$ cat config.mk
export PLATFORM = ihp-sg13g2
export DESIGN_NAME = extract_shift_sched
export DESIGN_NICKNAME = d
export VERILOG_FILES = /design/src/rtl/posit_extract_pkg.sv /design/src/rtl/lane_shifter.sv /design/src/rtl/extract_shift_sched.sv
export SDC_FILE = /design/constraint.sdc
export NUM_CORES = 1
export LEC_CHECK = 0
export ABC_AREA = 0
export BUFFER_PORTS_ARGS = -buffer_cell sg13g2_buf_2
export CORE_MARGIN = 24
export CORE_UTILIZATION = 42
export CTS_BUF_LIST = sg13g2_buf_8
export DETAILED_ROUTE_END_ITERATION = 10
export SLEW_MARGIN = 15
export SYNTH_ARGS = -nofsm -noshare
export SYNTH_HDL_FRONTEND = slang
export SYNTH_SLANG_ARGS = --single-unit
$ cat constraint.sdc
create_clock -name clk -period 3.49 [get_ports clk]
set_input_delay 0.1745 -clock clk [delete_from_list [all_inputs] [get_ports clk]]
set_output_delay 0.1745 -clock clk [all_outputs]
set_load 0.1 [all_outputs]
$ cat src/rtl/posit_extract_pkg.sv
// Shared definitions for the extract/shift scheduler: mode encodings, request payload, limits.
package posit_extract_pkg;

  localparam logic [1:0] MODE_Q8  = 2'b00;
  localparam logic [1:0] MODE_H16 = 2'b01;
  localparam logic [1:0] MODE_W32 = 2'b10;
  localparam logic [1:0] MODE_ILL = 2'b11;

  localparam logic [7:0] STARVE_MAX = 8'd255;

  // Widest tag the payload can carry; narrower tags sit in the low bits.
  localparam int unsigned TagMaxW = 16;

  typedef struct packed {
    logic [31:0]        data;
    logic [1:0]         mode;
    logic [15:0]        cpm;
    logic [9:0]         cph;
    logic [4:0]         cps;
    logic [TagMaxW-1:0] tag;
  } req_payload_t;

endpackage

$ cat src/rtl/lane_shifter.sv
// Combinational per-lane left shifter: shift by count+1, zero fill, lane cleared on overshift.
module lane_shifter
  import posit_extract_pkg::*;
(
  input  logic [31:0] data_i,
  input  logic [1:0]  mode_i,
  input  logic [15:0] cpm_i,
  input  logic [9:0]  cph_i,
  input  logic [4:0]  cps_i,
  output logic [31:0] data_o
);

  logic [5:0] eff;

  always_comb begin
    data_o = '0;
    eff    = '0;
    case (mode_i)
      MODE_W32: begin
        eff = {1'b0, cps_i} + 6'd1;
        if (eff < 6'd32) data_o = data_i << eff[4:0];
      end
      MODE_H16: begin
        for (int h = 0; h < 2; h++) begin
          eff = {1'b0, cph_i[5*h +: 5]} + 6'd1;
          if (eff < 6'd16) data_o[16*h +: 16] = data_i[16*h +: 16] << eff[3:0];
        end
      end
      default: begin  // byte lanes; the illegal mode also lands here
        for (int k = 0; k < 4; k++) begin
          eff = {2'b0, cpm_i[4*k +: 4]} + 6'd1;
          if (eff < 6'd8) data_o[8*k +: 8] = data_i[8*k +: 8] << eff[2:0];
        end
      end
    endcase
  end

endmodule

$ cat src/rtl/extract_shift_sched.sv
// Two-requester round-robin scheduler feeding a 2-stage lane-shift pipeline with
// per-requester starvation counters.
module extract_shift_sched
  import posit_extract_pkg::*;
#(
  parameter int unsigned TAG_W = 4  // at most TagMaxW
) (
  input  logic             clk,
  input  logic             rst_n,
  input  logic             req0_valid,
  output logic             req0_ready,
  input  logic [31:0]      req0_data,
  input  logic [1:0]       req0_mode,
  input  logic [15:0]      req0_cpm,
  input  logic [9:0]       req0_cph,
  input  logic [4:0]       req0_cps,
  input  logic [TAG_W-1:0] req0_tag,
  input  logic             req1_valid,
  output logic             req1_ready,
  input  logic [31:0]      req1_data,
  input  logic [1:0]       req1_mode,
  input  logic [15:0]      req1_cpm,
  input  logic [9:0]       req1_cph,
  input  logic [4:0]       req1_cps,
  input  logic [TAG_W-1:0] req1_tag,
  output logic             out_valid,
  input  logic             out_ready,
  output logic [31:0]      out_data,
  output logic [TAG_W-1:0] out_tag,
  output logic             out_src,
  output logic             out_err,
  output logic             busy,
  output logic [7:0]       starve_cnt0,
  output logic [7:0]       starve_cnt1
);

  req_payload_t     pay0, pay1, s1_pay_q, s1_pay_d;
  logic             s1_valid_q, s1_valid_d, s1_src_q, s1_src_d;
  logic             s2_valid_q, s2_valid_d, s2_src_q, s2_src_d, s2_err_q, s2_err_d;
  logic [31:0]      s2_data_q, s2_data_d, shift_res;
  logic [TAG_W-1:0] s2_tag_q, s2_tag_d;
  logic             rr_q, rr_d;
  logic [7:0]       starve0_q, starve0_d, starve1_q, starve1_d;
  logic             s2_adv, s1_take, pick0, pick1, gnt0, gnt1;
  logic             unused_tag_hi;

  always_comb begin
    pay0                 = '0;
    pay0.data            = req0_data;
    pay0.mode            = req0_mode;
    pay0.cpm             = req0_cpm;
    pay0.cph             = req0_cph;
    pay0.cps             = req0_cps;
    pay0.tag[TAG_W-1:0]  = req0_tag;
    pay1                 = '0;
    pay1.data            = req1_data;
    pay1.mode            = req1_mode;
    pay1.cpm             = req1_cpm;
    pay1.cph             = req1_cph;
    pay1.cps             = req1_cps;
    pay1.tag[TAG_W-1:0]  = req1_tag;
  end

  // rr_q=1 means requester 1 wins a tie.
  always_comb begin
    s2_adv  = !s2_valid_q || out_ready;
    s1_take = !s1_valid_q || s2_adv;
    pick1   = req1_valid && (!req0_valid || rr_q);
    pick0   = req0_valid && !pick1;
    gnt0    = rst_n && s1_take && pick0;
    gnt1    = rst_n && s1_take && pick1;
  end

  assign req0_ready = gnt0;
  assign req1_ready = gnt1;

  always_comb begin
    s1_valid_d = s1_valid_q;
    s1_src_d   = s1_src_q;
    s1_pay_d   = s1_pay_q;
    s2_valid_d = s2_valid_q;
    s2_data_d  = s2_data_q;
    s2_tag_d   = s2_tag_q;
    s2_src_d   = s2_src_q;
    s2_err_d   = s2_err_q;
    rr_d       = rr_q;

    if (s1_take) begin
      s1_valid_d = gnt0 || gnt1;
      if (gnt0) begin
        s1_pay_d = pay0;
        s1_src_d = 1'b0;
        rr_d     = 1'b1;
      end else if (gnt1) begin
        s1_pay_d = pay1;
        s1_src_d = 1'b1;
        rr_d     = 1'b0;
      end
    end

    // Result fields only move with a real entry so a bubble never disturbs them.
    if (s2_adv) begin
      s2_valid_d = s1_valid_q;
      if (s1_valid_q) begin
        s2_data_d = shift_res;
        s2_tag_d  = s1_pay_q.tag[TAG_W-1:0];
        s2_src_d  = s1_src_q;
        s2_err_d  = (s1_pay_q.mode == MODE_ILL);
      end
    end

    if (gnt0)                                         starve0_d = '0;
    else if (req0_valid && (starve0_q != STARVE_MAX)) starve0_d = starve0_q + 8'd1;
    else                                              starve0_d = starve0_q;

    if (gnt1)                                         starve1_d = '0;
    else if (req1_valid && (starve1_q != STARVE_MAX)) starve1_d = starve1_q + 8'd1;
    else                                              starve1_d = starve1_q;
  end

  always_ff @(posedge clk or negedge rst_n) begin
    if (!rst_n) begin
      s1_valid_q <= 1'b0;
      s1_src_q   <= 1'b0;
      s1_pay_q   <= '0;
      s2_valid_q <= 1'b0;
      s2_data_q  <= '0;
      s2_tag_q   <= '0;
      s2_src_q   <= 1'b0;
      s2_err_q   <= 1'b0;
      rr_q       <= 1'b0;
      starve0_q  <= '0;
      starve1_q  <= '0;
    end else begin
      s1_valid_q <= s1_valid_d;
      s1_src_q   <= s1_src_d;
      s1_pay_q   <= s1_pay_d;
      s2_valid_q <= s2_valid_d;
      s2_data_q  <= s2_data_d;
      s2_tag_q   <= s2_tag_d;
      s2_src_q   <= s2_src_d;
      s2_err_q   <= s2_err_d;
      rr_q       <= rr_d;
      starve0_q  <= starve0_d;
      starve1_q  <= starve1_d;
    end
  end

  lane_shifter u_lane_shifter (
    .data_i (s1_pay_q.data),
    .mode_i (s1_pay_q.mode),
    .cpm_i  (s1_pay_q.cpm),
    .cph_i  (s1_pay_q.cph),
    .cps_i  (s1_pay_q.cps),
    .data_o (shift_res)
  );

  assign unused_tag_hi = ^s1_pay_q.tag;

  assign out_valid   = s2_valid_q;
  assign out_data    = s2_data_q;
  assign out_tag     = s2_tag_q;
  assign out_src     = s2_src_q;
  assign out_err     = s2_err_q;
  assign busy        = s1_valid_q || s2_valid_q;
  assign starve_cnt0 = starve0_q;
  assign starve_cnt1 = starve1_q;

endmodule
## After elaboration in Yosys (flattened, before gate mapping)

Cells that the tools add are included.

| word-level totals | value |
|---|---|
| bits in registers | 127 |
| input bits | 143 |
| output and inout port bits | 58 |

| cells by class | value |
|---|---|
| shifts and indexed selects | 7 |
| add/sub/neg operators | 9 |
| $lt $le $gt $ge | 7 |
| equality and inequality tests | 5 |
| reductions and logical operators | 21 |
| multiplexer cells | 18 |

Operators with widths:

| cell | count |
|---|---|
| $mux W81 | 2 |
| $mux W8 | 8 |
| $pmux W32 S2 | 1 |
| $mux W16 | 2 |
| $mux W32 | 1 |
| $shl A16 B4 Y16 | 2 |
| $shl A32 B5 Y32 | 1 |
| $shl A8 B3 Y8 | 4 |
| $lt A6 B4 Y1 const B | 4 |
| $add A4 B1 Y5 const B | 4 |
| $add A5 B1 Y6 const B | 3 |
| $add A8 B1 Y8 const B | 2 |
| $ne A8 B8 Y1 const B | 2 |
| $lt A6 B5 Y1 const B | 2 |
| $logic_and A1 B1 Y1 | 7 |
| $lt A6 B6 Y1 const B | 1 |
| $reduce_bool A2 Y1 | 3 |
| $logic_or A1 B1 Y1 | 5 |
| $eq A2 B2 Y1 const B | 2 |
| $logic_not A1 Y1 | 4 |
| $mux W1 | 4 |
| $reduce_and A2 Y1 | 2 |
| $eq A2 B1 Y1 const B | 1 |

## Logic depth before layout (Yosys ltp)

| depth | value |
|---|---|
| word-level depth | 8 |
| depth in mapped cells | 10 |
| depth with buffers taken out | 6 |

## By module

Synthesis repeated with hierarchy kept, for this count alone.

| second synthesis, totals | value |
|---|---|
| cells, all modules | 1,158 |
| area total of the unflattened synthesis | 18,308.6 µm² |

Modules (own cells, without submodules):

| module | seq. area each (µm²) | area an instance (µm²) | cells an instance | instances |
|---|---|---|---|---|
| extract_shift_sched | 6,221.6 | 9,905.8 | 496 | 1 |
| lane_shifter | 0.0 | 8,402.8 | 662 | 1 |

## Least setup slack after synthesis

No wires, ideal clock.

| timing | value |
|---|---|
| kind | register to register |
| from | register s2_valid_q, in the netlist out_valid |
| to | register s1_pay_q[31] (netlist bit) |
| cell stages (with the launch flop) | 8 |
| arrival | 1,485 ps |
| path slack | 1,877 ps |
| period minus slack after synthesis | 1,613 ps |
| setup time | 128 ps |
| data required time | 3,362 ps |
| cells stage by stage | dfrbpq_1 nand3b_1 nand3_1 a21oi_1 buf_2 buf_1 a22oi_1 o21ai_1 |

| on the way | value |
|---|---|
| cells in the longest elaborated chain, start to end | 7 |
| elaborated cells between the ends (all ways) | 9 |
| classes of those cells | mux (1); reduce/logical (8) |

Ends and longest elaborated chain:

| item | line | RTL |
|---|---|---|
| start, declared | extract_shift_sched.sv:39 | `logic s2_valid_q, s2_valid_d, s2_src_q, s2_src_d, s2_err_q, s2_err_d;` |
| start signal, assigned | extract_shift_sched.sv:138 | `s2_valid_q <= s2_valid_d;` |
| $logic_not A1 Y1 (*) | extract_shift_sched.sv:66 | `s2_adv = !s2_valid_q \|\| out_ready;` |
| $logic_or A1 B1 Y1 (*) | extract_shift_sched.sv:66 |  |
| $logic_or A1 B1 Y1 (*) | extract_shift_sched.sv:67 | `s1_take = !s1_valid_q \|\| s2_adv;` |
| $logic_and A1 B1 Y1 (*) (2 in a row) | extract_shift_sched.sv:70 | `gnt0 = rst_n && s1_take && pick0;` |
| net req0_ready | extract_shift_sched.sv:11 | `output logic req0_ready,` |
| $reduce_bool A2 Y1 (no line) | - |  |
| $reduce_and A2 Y1 (no line) | - |  |
| end signal, assigned | extract_shift_sched.sv:137 | `s1_pay_q <= s1_pay_d;` |
| end, declared | extract_shift_sched.sv:37 | `req_payload_t pay0, pay1, s1_pay_q, s1_pay_d;` |

The timed path passes the listed nets; every way through them passes the cells marked *.
A chain may end at the register's enable or synchronous reset.

## Worst setup path in the final report

| timing | value |
|---|---|
| from | register s1_pay_q[16] (netlist bit) |
| to | register s2_data_q[22], in the netlist out_data[22] |

| on the way | value |
|---|---|
| cells in the longest elaborated chain, start to end | 4 |
| elaborated cells between the ends (all ways) | 5 |
| classes of those cells | add/sub (1); order compare (1); shift (1); mux (2) |

Ends and longest elaborated chain:

| item | line | RTL |
|---|---|---|
| $add A5 B1 Y6 (*) | lane_shifter.sv:20 | `eff = {1'b0, cps_i} + 6'd1;` |
| $shl A32 B5 Y32 / $lt A6 B6 Y1 (equally long branches) | lane_shifter.sv:21 | `if (eff < 6'd32) data_o = data_i << eff[4:0];` |
| $mux W32 (*) | lane_shifter.sv:21 |  |
| $pmux W32 S2 (*) | lane_shifter.sv:18 | `case (mode_i)` |
| end signal, assigned | extract_shift_sched.sv:139 | `s2_data_q <= s2_data_d;` |
| end, declared | extract_shift_sched.sv:40 | `logic [31:0] s2_data_q, s2_data_d, shift_res;` |

Mark *: on every way between the ends. The rest lies on a longest branch, timed or not.

==> key figures <==
Outcome
  – Outcome: finished with violations
  – Failing checks: max-fanout violations

STA
  – Fin. Hold Viols: 0
  – Final TNS setup: 0 ps
  – Unrepaired setup endpoints after global routing: false
  – Worst Setup Slack, final: 1271 ps
  – Max-slew headroom: 78.73%
  – Final setup fails: 0
  – Min cycle time layout: 2219 ps
  – Max-fanout violation count: 1
  – Fin crit share: 63.58%
  – Max Freq: 450.7 MHz
  – Max Slew Vio Count: 0
  – Worst-Margin Slew: 533.3 ps
  – Post-Route Skew: 11.96 ps

Cells and area
  – Layout Nets: 1601
  – Filler cells: 2544
  – Antenna fix cells: 0
  – Commonest cells after routing, fill and taps aside: buf_2, buf_1, o21ai_1
  – Area growth syn-to-layout: 14.34%
  – Commonest non-fill, non-tap cell in the layout: buf_2
  – Share of cells above drive strength 1: 17.76%

Min path
  – Hold Path Class: in2reg
  – Hold Startpoint: req1_data[7]
  – Worst hold path depth: 3
  – Min-Delay Endpoint: s1_pay_q[56]$_DFFE_PN0P_

Synthesis
  – Post-Syn Area: 18450 um2
  – Post-Syn Instances: 1190
  – Register area share after synthesis: 33.47%
  – Mapped Nets: 1333
  – Warnings from Yosys: 1
  – Register bit total from synthesis: 126
  – Top_reg_cell synth: dfrbpq_1
  – Syn_area_per_cell: 15.50 um2
  – Unique masters post-synth: 38

Drt
  – Routed wire length: 51.93 mm
  – DR pass1 iterations: 5
  – Vias post-DR: 9995
  – DRC violations left: 0
  – WL/cell: 35.61 um
  – Via-per-instance ratio: 6.855
  – Iter 0 DRT Violations: 677
  – Antenna Violating Nets Remaining: 0

Power
  – Power density cells: 391.0 nW/um2
  – Leak: 1464 nW
  – Net Switching: 3.231 mW
  – Tot Pwr: 8.246 mW
  – Sequential power share: 34.5%
  – Comb power frac: 46.6%
  – Clock network power share: 18.9%
  – Worst vdd ir: 7.698 mV
  – Internal power: 5.013 mW
  – Switching Share: 39.19%

Global route
  – Initial antenna violation count: 0
  – First-pass GRT wire length: 76.37 mm
  – Total gr overflow: 0
  – Number of global-route vias before repair: 10480
  – Tot GR Track Use: 10.16%
  – Largest net degree at the start of global routing: 17

Clocking
  – Post_cts resized: 0
  – CTS clk-pin slew, worst paths: 30 ps
  – Post-CTS Hold Buffers: 0
  – Htree depth: 5
  – Clock Tree Buf Depth: 3
  – Sink Count: 126
  – Num CTS Buffers: 49
  – Clk Latency, worst-skew pair: 310 ps
  – CTS tree: done
  – Clk root buf: buf_8
  – Post-CTS Setup Bufs: 0

Place
  – IO Port Bufs: 199
  – Pre-CTS setup slack: 1314 ps
  – GPL Wtd Cong: 0.5905
  – Detailed Place HPWL: 42.21 mm

Worst setup path
  – Worst reg2reg startpoint: s1_pay_q[16]$_DFFE_PN0P_
  – Reg2Reg Setup Slack: 1270 ps
  – Critical path class: reg2reg
  – FF-to-FF path depth: 9
  – Critical path peak fanout: 8
  – Crit. End Element: flop
  – Max incr delay on CP: 330 ps
  – Slowest cell on crit path: mux4_1
  – Reg2Reg Capture Point: out_data[22]$_DFFE_PN0P_
  – Critical Path RT: 3680 ps
  – Top cell by count, worst path: buf_1
  – Startpoint type of the worst setup path: flop
  – Critical path, cell by cell: buf_1, buf_1, buf_1, buf_1, mux4_1, mux4_1, nand2_1, nand4_1, mux2_1
  – CP arrival: 2410 ps

Job
  – Max-cap violations: 0

Floorplan
  – Initial cell density of the core: 43.18%
  – Num rows: 54
  – Well-Tap Cells: 0
  – Die area: 66340 um2
  – Core box area: 42720 um2
  – Height of the die: 257.6 um
  – Die width: 257.6 um
  – # IOs: 201
-- cells in the mapped netlist (22+ instances only) --
cell	number	area [um2]
a21oi_1	40	362.9
a221oi_1	26	377.4
a22oi_1	112	1215
and2_1	22	199.6
buf_1	68	493.5
buf_2	43	390.1
dfrbpq_1	126	6173
inv_1	99	538.9
mux2_1	94	1706
mux4_1	53	2019
nand2_1	83	602.4
nand2b_1	23	208.7
nand3_1	44	399.2
nor2_1	55	399.2
nor2b_1	25	226.8
nor3_1	26	235.9
o21ai_1	142	1288
-- per-stage QoR --
| step | instance area [um2] | hold WS (ps) | utilization, % | std cells |
|---|---|---|---|---|
| finish | 21090 | 59.89 | 49.37 | 1458 |
| global route | 21090 | 35.10 | 49.37 | 1458 |
| CTS | 21090 | 36.96 | 49.37 | 1458 |
| detailed placement | 19920 | 276.6 | 46.64 | 1407 |
| global placement | 19920 | 270.9 | 46.64 | 1407 |
| floorplan | 18450 | 271.5 | - | 1190 |
-- area by class of cell --
class | instances | area [um2] | area share (%)
multi-input cells | 828 | 10280 | 48.75
flip-flops and latches | 126 | 6173 | 29.27
repair buffers | 352 | 2916 | 13.82
clock buffers | 49 | 1156 | 5.480
inverters | 100 | 546.1 | 2.589
clock inverters | 2 | 10.89 | 0.05162
tie cells | 1 | 7.258 | 0.03441
-- cells by family (layout without fill, tap and decap cells) --
| kind of cell | after synthesis | after routing | synth area share [%] |
|---|---|---|---|
| buf+inv | 235 | 503 | 10.75 |
| flops | 126 | 126 | 33.47 |
| compound gates | 334 | 334 | 18.56 |
| simple gates | 331 | 331 | 15.71 |
| mux | 147 | 147 | 20.20 |
| xor+xnor | 16 | 16 | 1.259 |
| other cells | 1 | 1 | 0.03936 |
-- per-layer routing --
layer	routed length, um	up-vias	share of wire (%)	track usage (%)
Metal2	21910	4654	42	21.09
Metal3	27730	339	53	19.45
Metal1	-	4979	-	-
Metal4	2051	23	3.9	0.1772
Metal5	228	-	0.44	0
-- sequential cells by signal, summed over array words and instances (netlist names) --
register,cells
s1_pay_q,69
starve_cnt0,8
out_data,31
s1_valid_q,1
s1_src_q,1
rr_q,1
out_err,1
starve_cnt1,8
out_tag,4
out_valid,1
out_src,1
-- critical path: cells and delay by family (launching register included) --
kind | cells | cell delay [ps]
buf+inv | 4 | 1010
flops | 1 | 230
mux | 3 | 680
simple gates | 2 | 180
-- power groups by stage --
| stage | Sequential [mW] | Clock, mW | Combinational [mW] |
|---|---|---|---|
| 3_5_place_dp | 2.85 | 0 | 3.79 |
| 6_report | 2.85 | 1.56 | 3.84 |
| 3_3_place_gp | 2.84 | 0 | 3.76 |
| 2_1_floorplan | 3.45 | 0 | 2.36 |
| 5_1_grt | 2.89 | 1.63 | 4.08 |
| 4_1_cts | 2.84 | 1.56 | 3.80 |
-- worst max-delay path by stage --
stage,start,endpoint,slack [ps],cells past startpoint
4_1_cts,s1_pay_q[16]$_DFFE_PN0P_,out_data[22]$_DFFE_PN0P_,1300,9
3_5_place_dp,s1_pay_q[16]$_DFFE_PN0P_,out_data[22]$_DFFE_PN0P_,1310,9
6_report,s1_pay_q[16]$_DFFE_PN0P_,out_data[22]$_DFFE_PN0P_,1270,9
2_1_floorplan,out_valid$_DFFE_PN0P_,s1_pay_q[31]$_DFFE_PN0P_,1880,7
3_3_place_gp,s1_pay_q[16]$_DFFE_PN0P_,out_data[22]$_DFFE_PN0P_,1400,9
5_1_grt,s1_pay_q[16]$_DFFE_PN0P_,out_data[22]$_DFFE_PN0P_,1090,9
No activity file was read; power rests on OpenSTA's default activity.
